### src/rtl/fp_alu_arbiter.sv
`default_nettype none
// ============================================================================
// Module  : fp_alu_arbiter
// Brief   : Two-requester sequencer/arbiter around one shared combinational
//           FP ALU; sticky flag accumulation enabled by FP_ALU_ARB_STICKY_EN.
// Rev     : 1.0
// ============================================================================
module fp_alu_arbiter #(
    parameter int FIXED_PRIO = 0
) (
    input  logic        clk,
    input  logic        rst_n,

    input  logic        req0_valid,
    output logic        req0_ready,
    input  logic [31:0] req0_input1,
    input  logic [31:0] req0_input2,
    input  logic [1:0]  req0_oper,

    input  logic        req1_valid,
    output logic        req1_ready,
    input  logic [31:0] req1_input1,
    input  logic [31:0] req1_input2,
    input  logic [1:0]  req1_oper,

    output logic [31:0] alu_input1,
    output logic [31:0] alu_input2,
    output logic [1:0]  alu_oper,
    input  logic [31:0] alu_result,
    input  logic        alu_overflow,
    input  logic        alu_underflow,
    input  logic        alu_exception,

    output logic        resp_valid,
    input  logic        resp_ready,
    output logic        resp_id,
    output logic [31:0] resp_result,
    output logic        resp_overflow,
    output logic        resp_underflow,
    output logic        resp_exception,

    input  logic        flag_clr,
    output logic [2:0]  sticky_flags
);

    typedef enum logic [1:0] {
        ST_IDLE = 2'd0,
        ST_EXEC = 2'd1,
        ST_RESP = 2'd2
    } state_t;

    state_t      r_state;
    state_t      w_state_nxt;

    logic        r_last_grant;
    logic        w_grant;
    logic        w_idle;
    logic        w_accept;
    logic        w_capture;

    logic [31:0] r_alu_input1;
    logic [31:0] r_alu_input2;
    logic [1:0]  r_alu_oper;

    logic        r_resp_valid;
    logic        r_resp_id;
    logic [31:0] r_resp_result;
    logic        r_resp_overflow;
    logic        r_resp_underflow;
    logic        r_resp_exception;

    // Requester 0 wins a conflict unless round-robin says it was served last.
    always_comb begin
        w_grant = 1'b0;
        if (req0_valid && req1_valid) begin
            w_grant = (FIXED_PRIO != 0) ? 1'b0 : ~r_last_grant;
        end else begin
            w_grant = req1_valid;
        end
    end

    assign w_idle     = rst_n && (r_state == ST_IDLE);
    assign req0_ready = w_idle && req0_valid && !w_grant;
    assign req1_ready = w_idle && req1_valid && w_grant;
    assign w_accept   = req0_ready || req1_ready;
    assign w_capture  = (r_state == ST_EXEC);

    always_comb begin
        w_state_nxt = r_state;
        case (r_state)
            ST_IDLE: if (w_accept)   w_state_nxt = ST_EXEC;
            ST_EXEC:                 w_state_nxt = ST_RESP;
            ST_RESP: if (resp_ready) w_state_nxt = ST_IDLE;
            default:                 w_state_nxt = ST_IDLE;
        endcase
    end

    always_ff @(posedge clk) begin
        if (!rst_n) begin
            r_state      <= ST_IDLE;
            r_last_grant <= 1'b1;
        end else begin
            r_state <= w_state_nxt;
            if (w_accept) begin
                r_last_grant <= w_grant;
            end
        end
    end

    // Operand registers keep their last value so the ALU inputs stay quiet.
    always_ff @(posedge clk) begin
        if (!rst_n) begin
            r_alu_input1 <= 32'd0;
            r_alu_input2 <= 32'd0;
            r_alu_oper   <= 2'd0;
            r_resp_id    <= 1'b0;
        end else if (w_accept) begin
            r_alu_input1 <= w_grant ? req1_input1 : req0_input1;
            r_alu_input2 <= w_grant ? req1_input2 : req0_input2;
            r_alu_oper   <= w_grant ? req1_oper   : req0_oper;
            r_resp_id    <= w_grant;
        end
    end

    always_ff @(posedge clk) begin
        if (!rst_n) begin
            r_resp_valid     <= 1'b0;
            r_resp_result    <= 32'd0;
            r_resp_overflow  <= 1'b0;
            r_resp_underflow <= 1'b0;
            r_resp_exception <= 1'b0;
        end else if (w_capture) begin
            r_resp_valid     <= 1'b1;
            r_resp_result    <= alu_result;
            r_resp_overflow  <= alu_overflow;
            r_resp_underflow <= alu_underflow;
            r_resp_exception <= alu_exception;
        end else if ((r_state == ST_RESP) && resp_ready) begin
            r_resp_valid <= 1'b0;
        end
    end

`ifdef FP_ALU_ARB_STICKY_EN
    logic [2:0] r_sticky;

    // A capture in the same cycle as a clear keeps only that op's flags.
    always_ff @(posedge clk) begin
        if (!rst_n) begin
            r_sticky <= 3'b000;
        end else if (w_capture) begin
            r_sticky <= (flag_clr ? 3'b000 : r_sticky)
                      | {alu_overflow, alu_underflow, alu_exception};
        end else if (flag_clr) begin
            r_sticky <= 3'b000;
        end
    end

    assign sticky_flags = r_sticky;
`else
    logic w_unused_flag_clr;

    assign w_unused_flag_clr = flag_clr;
    assign sticky_flags      = 3'b000;
`endif

    assign alu_input1     = r_alu_input1;
    assign alu_input2     = r_alu_input2;
    assign alu_oper       = r_alu_oper;
    assign resp_valid     = r_resp_valid;
    assign resp_id        = r_resp_id;
    assign resp_result    = r_resp_result;
    assign resp_overflow  = r_resp_overflow;
    assign resp_underflow = r_resp_underflow;
    assign resp_exception = r_resp_exception;

    a_one_ready : assert property (@(posedge clk) disable iff (!rst_n)
        !(req0_ready && req1_ready));

    a_ready_only_idle : assert property (@(posedge clk) disable iff (!rst_n)
        (req0_ready || req1_ready) |-> (r_state == ST_IDLE));

    a_resp_hold : assert property (@(posedge clk) disable iff (!rst_n)
        (resp_valid && !resp_ready) |=>
            (resp_valid && $stable(resp_result) && $stable(resp_id)));

endmodule
`default_nettype wire

### config.mk
export PLATFORM = asap7
export DESIGN_NAME = fp_alu_arbiter
export DESIGN_NICKNAME = d
export VERILOG_FILES = /design/src/rtl/fp_alu_arbiter.sv
export SDC_FILE = /design/constraint.sdc
export NUM_CORES = 1
export LEC_CHECK = 0
export ABC_CLOCK_PERIOD_IN_PS = 464
export BUFFER_PORTS_ARGS = -buffer_cell BUFx2_ASAP7_75t_R
export CAP_MARGIN = 20
export CORE_MARGIN = 1
export CORE_UTILIZATION = 45
export CORNER = TC
export DETAILED_ROUTE_END_ITERATION = 16
export GPL_TIMING_DRIVEN = 0
export PLACE_DENSITY = 0.75
export SYNTH_ARGS = -nofsm -noshare
export SYNTH_HDL_FRONTEND = slang
export SYNTH_SLANG_ARGS = --single-unit
### constraint.sdc
# times in ps, capacitances in fF
create_clock -name clk -period 464 [get_ports clk]
set_clock_uncertainty 10 [all_clocks]
set_input_delay 23.2 -clock clk [delete_from_list [all_inputs] [get_ports clk]]
set_output_delay 23.2 -clock clk [all_outputs]
set_load 2 [all_outputs]
==> results of run 1 <==
## metal layers
layer / GRT usage, % / part of all wire [%] / vias up / wire, µm
M1: - / - / 3007 / -
M2: 24.7 / 34 / 3650 / 748
M3: 23.4 / 45 / 551 / 989
M4: 6.04 / 13 / 178 / 289
M5: 6.28 / 8.6 / 0 / 190
M6: 0 / 0 / 0 / 0
M7: 0 / 0 / - / 0
## through the flow
step | instance area (µm²) | utilization (%) | cells | worst slack (ps) | hold WS [ps]
after floorplan | 73.7 | - | 622 | 203 | 25.8
after global placement | 96.6 | 59.7 | 992 | 168 | 44.6
after detailed placement | 96.6 | 59.7 | 992 | 167 | 44.9
after CTS | 114 | 70.4 | 1210 | 124 | -8.98
after global routing | 114 | 70.5 | 1213 | 112 | 0.611
final | 114 | 70.5 | 1213 | 125 | 2.61
## layout by cell type, fill, tap and decap left out
master        synthesis  final
BUFx2                44    525
AND4x1                1      1
NAND2x1              67     67
INVx3                 0      2
BUFx6f                1      1
INVx5                 0      2
NOR2x1                1      1
AND2x2               66     66
OR3x1                 1      1
OA211x2             103    103
OAI21x1               2      2
DFFHQNx1            106    106
AND3x1                5      5
BUFx4                 0      9
AOI21x1               1      1
BUFx24                0      2
TIELOx1               1      3
BUFx3                 7      7
AOI211x1              1      1
AO21x1              101    101
INVx1               110    110
OA21x2                2      2
CKINVDCx5p33          0      1
## worst min-delay path: cells and delay by family
| kind | cells | cell delay, ps |
|---|---|---|
| AO/OA/AOI/OAI | 1 | 22 |
| buffers and inverters | 3 | 34 |
| AND/OR/NAND/NOR | 1 | 19 |
## synth_stat cells (all sizes together)
cell	count	area share, %
AO21	101	12
OA21	2	0.28
AND4	1	0.14
TIELO	1	0.059
AND2	66	7.8
DFFHQN	106	42
AOI21	1	0.16
OAI21	2	0.32
AND3	5	0.59
NOR2	1	0.12
OR3	1	0.12
OA211	103	16
BUF	52	5.4
AOI211	1	0.24
INV	110	6.5
NAND2	67	8.0
## cells by family after synthesis
group | count (synthesis)
AO/OA/AOI/OAI | 210
buffers and inverters | 162
flip-flops | 106
other | 1
AND/OR/NAND/NOR | 141
## cell type report
cell class,instances,area share (%)
repair buffers,481,30.8
multi-input cells,351,29.8
flip-flops and latches,106,27.1
inverters,110,4.22
plain buffers,52,3.48
well taps,94,2.40
clock buffers,11,1.57
clock inverters,5,0.588
tie cells,3,0.115
## flip-flops by register name (all words and copies together) (netlist names), 2 cells and up
name,count
alu_input1,32
alu_input2,32
alu_oper,2
resp_result,32
r_state,2
## final timing paths
check / slack [ps] / endpoint / startpoint / cells past startpoint
worst max-delay path: 125 / req0_ready / r_last_grant / 5
worst min-delay path: 3 / r_last_grant / req1_valid / 5
worst max register to register: 145 / alu_input1[30] / r_state[1] / 7
worst min register to register: 48 / resp_valid / resp_valid / 1
## power by group
part           internal (mW)  switching (mW)  total (mW)
Combinational          0.139           0.106       0.245
Sequential             0.308          0.0158       0.323
Clock                 0.0842          0.0984       0.183
Total                  0.531           0.220       0.751
## timing repair
item,4_1_cts,5_1_grt
hold buffers,202,3
hold endpoints to repair,104,2
resized for setup,0,0
setup buffers,0,0
==> flow_summary.toml, run 1 <==
[die]
io_pins = 281
fp-row-count = 47
core-area_um2 = 162
die_w_um = 14.8
die_y_um = 14.8
start_util_pct = 45.5
die_area_um2 = 219

[route]
wl_um = 2220
via_per_inst = 6.09
dr.pass1.iters = 4
drc = 0
dr.first_iter.drc_count = 116
antenna_left = 0
wl_per_cell_um = 1.83
vias = 7386

[timing]
rsz0062_at_grt = "false"
setup_violations = 0
layout_min_cycle_time_ps = 339
tightest_slew_ps = 77.6
fmax_mhz = 2950
tns_ps = 0
maxSlewHeadroom_pct = 75.7
hold_viol_final = 0
finalMaxSlewViolations = 0
finalCritPeriodShare_pct = 73.1

[global_route]
grt_pass1_vias = 7313
grt_overflow = 0
grt_pass1_wl_um = 3410
grt_max_degree = 19
grt.total_usage_pct = 12.3

[setup_path]
cpMaxStageDelayCell = "DFFHQNx1"
path_buf_inv = 3
required_ps = 431
cp_max_fo = 10
slowest_delay_ps = 72
cp.arrival_ps = 306
setup.worst_path.start_class = "flip-flop"
crit_chain = "OAI21x1 > BUFx2 > BUFx2 > AND3x1 > BUFx2"
critPathCaptureType = "output port"
crit_type = "flip-flop to output port"
crit_family = "buffers and inverters"
path_common_cell = "BUFx2"

[finish]
nFillCells = 833
final_layout_size_suffix_gt1_share_pct = 64.3
fin_nets = 1287
multi_input_comb_area_um2 = 33.9
antenna_cells = 0
seqCellArea_um2 = 30.9
area_delta_synth_final_pct = 54.8

[pwr]
power_density_nw_per_um2 = 6580
peakVddDrop_mv = 2.21
finalPower_mw = 0.751
power_leakage_nw = 105

[synthesis]
yosys_warnings = 1
synth_comb_area_leader = "compound AO/OA/AOI/OAI gates"
synth-xor-area-share_pct = 0
syn_inst = 620
synth_adder_area_share_pct = 0
yosys.area_share.simple_pct = 16.8
syn_area_um2 = 73.7
ys_seq_area_share_pct = 42.0
synth_compound_area_share_pct = 29.3
synth-seq-cells = 106
syn_area_per_cell_um2 = 0.119
synth_cell_type_count = 18

[clock_tree]
clock_sinks = 106
cts_buffers = 9
cts_root_buf = "BUFx4"
clk_latency_ps = 67
h-tree-depth = 3
cts.reportedPaths.clkPinSlew_ps = 32
clockBufferDepth = 2
cts_tree = "built"

[status]
run_status = "finished, final reports clean"

[run]
maxCapViolCount = 0

[placed_design]
gp_congestion = 0.569
port_buffers = 276
hpwlAfterDp_um = 1550

[min_path]
hold_class = "input pin to flip-flop"
(Power assumes the default switching activity.)
==> run 2: changes to the inputs <==
--- a/config.mk
+++ b/config.mk
@@ -5,11 +5,11 @@
 export SDC_FILE = /design/constraint.sdc
 export NUM_CORES = 1
 export LEC_CHECK = 0
-export ABC_CLOCK_PERIOD_IN_PS = 464
+export ABC_CLOCK_PERIOD_IN_PS = 300
 export BUFFER_PORTS_ARGS = -buffer_cell BUFx2_ASAP7_75t_R
 export CAP_MARGIN = 20
 export CORE_MARGIN = 1
-export CORE_UTILIZATION = 45
+export CORE_UTILIZATION = 43
 export CORNER = TC
 export DETAILED_ROUTE_END_ITERATION = 16
 export GPL_TIMING_DRIVEN = 0
==> constraint.sdc (replaced) <==
# times in ps, capacitances in fF
create_clock -name clk -period 300 [get_ports clk]
set_clock_uncertainty 10 [all_clocks]
set_input_delay 15 -clock clk [delete_from_list [all_inputs] [get_ports clk]]
set_output_delay 15 -clock clk [all_outputs]
set_load 2 [all_outputs]
==> run 2 against run 1 <==
  * Design area up 10%
  * Utilization up 4.2 points
  * Total power up 56%
  * Critical endpoint is now alu_input2[13]
  * Clock power up 36%
  * Worst hold slack better by 1.0 ps
  * Non-clock buffer count up 167
  * Highest routed layer unchanged
==> flow_summary.toml, run 2 (same netlist as run 1, synthesis figures left out) <==
[clock_tree]
cts_tree = "built"
cts_buffers = 9
cts_root_buf = "BUFx4"
clock_sinks = 106
cts.reportedPaths.clkPinSlew_ps = 32
h-tree-depth = 3
clockBufferDepth = 2
clk_latency_ps = 68

[finish]
final_cell_mix = "BUFx2 (684), INVx1 (110), DFFHQNx1 (106), OA211x2 (103), AO21x1 (101)"
antenna_cells = 0
nFillCells = 749
final_layout_size_suffix_gt1_share_pct = 69.1
fin_nets = 1454
post-route-util_pct = 74.7
area_delta_synth_final_pct = 70.9
final_common_cell = "BUFx2"

[pwr]
power_switching_share_pct = 29.5
power_density_nw_per_um2 = 9310
power_frac_seq_pct = 42.7
p_clk_share_pct = 21.2
power_switching_mw = 0.346
finalPower_mw = 1.17
power_leakage_nw = 116
power_frac_comb_pct = 36.1
peakVddDrop_mv = 3.83
p_int_mw = 0.826

[timing]
setup_slack_ps = 8.16
setup_violations = 0
finalMaxSlewViolations = 0
finalCritPeriodShare_pct = 97.3
fmax_mhz = 3430
hold_viol_final = 0
tightest_slew_ps = 86.0
layout_min_cycle_time_ps = 292
rsz0062_at_grt = "false"
tns_ps = 0
maxSlewHeadroom_pct = 73.1

[route]
dr.first_iter.drc_count = 103
dr.pass1.iters = 4
wl_per_cell_um = 1.88
via_per_inst = 6.11
drc = 0
vias = 8444
antenna_left = 0
wl_um = 2590

[die]
die_area_um2 = 228
fp-row-count = 48
core-area_um2 = 169
start_util_pct = 43.7
die_w_um = 15.1
io_pins = 281
die_y_um = 15.1

[setup_path]
required_ps = 346
setup.worst_path.start_class = "flip-flop"
cp.arrival_ps = 338
crit_type = "flip-flop to flip-flop"
r2r_slack_ps = 8
critPathCaptureType = "flip-flop"
cp_max_fo = 10

[global_route]
grt_max_degree = 20
grt_pass1_wl_um = 3460
grt_pass1_vias = 7421
grt_overflow = 0
grt.total_usage_pct = 11.8

[placed_design]
port_buffers = 276
hpwlAfterDp_um = 1560
dp_slack_ps = 2.97
gp_congestion = 0.563

[run]
maxCapViolCount = 0

[status]
run_status = "finished, final reports clean"

[min_path]
hold_class = "input pin to flip-flop"
## run 2: changes by cell type in the layout (fill, tap and decap cells not counted), sizes merged
cell	before	now
CKINVDC	1	0
INV	114	113
BUF	544	713
## run 2: final timing paths
| check | startpoint | end | cells after the start |
|---|---|---|---|
| worst min-delay path | req0_input1[7] | alu_input1[7] | 4 |
| worst max-delay path | r_state[1] | alu_input2[13] | 7 |
| worst max register to register | r_state[1] | alu_input2[13] | 7 |
| worst min register to register | resp_valid | resp_valid | 1 |
## run 2: critical path: stages (launching register included)
cell and delay, ps:
DFFHQNx1 72, AND3x1 42, OAI21x1 22, BUFx3 33, BUFx3 36, NAND2x1 15, OA211x2 28, BUFx2 18
## run 2: stage by stage
step           hold slack, ps  instance area, µm²  instances
2_1_floorplan            17.6                73.7        622
3_3_place_gp             36.1                96.7        994
3_5_place_dp             36.2                96.7        994
4_1_cts                 -18.5                 114       1214
5_1_grt                 0.189                 126       1382
6_report                 3.62                 126       1382
## run 2: layer usage
metal / routed length [µm] / GRT usage [%]
M3: 1320 / 23.8
M7: 0 / 0
M5: 182 / 6.47
M2: 808 / 22.8
M4: 280 / 4.82
M6: 0 / 0
## run 2: repair_timing
item | 4_1_cts | 5_1_grt
pin swaps | 1 | 1
resized for setup | 3 | 1
endpoints found under the setup margin | 2 | 83
hold buffers | 204 | 163
cloned | 0 | 0
setup buffers | 1 | 6
hold endpoints to repair | 105 | 68
## run 2: final cells by class
class,count,area (µm²),share of cell area [%]
Multi-Input combinational cell,351,34.0,27.0
Inverter,110,4.81,3.82
Tap cell,96,2.80,2.22
Sequential cell,106,30.9,24.5
Timing Repair Buffer,650,47.5,37.7
Clock inverter,3,0.219,0.174
Clock buffer,13,1.66,1.32
Tie cell,3,0.131,0.104
Buffer,50,3.91,3.10
## run 2: power groups by stage
stage / clock, mW / combinational [mW] / sequential [mW]
floorplan: 0 / 0.214 / 0.515
global placement: 0 / 0.318 / 0.517
detailed placement: 0 / 0.319 / 0.518
CTS: 0.249 / 0.372 / 0.500
global route: 0.260 / 0.441 / 0.502
finish: 0.248 / 0.423 / 0.500
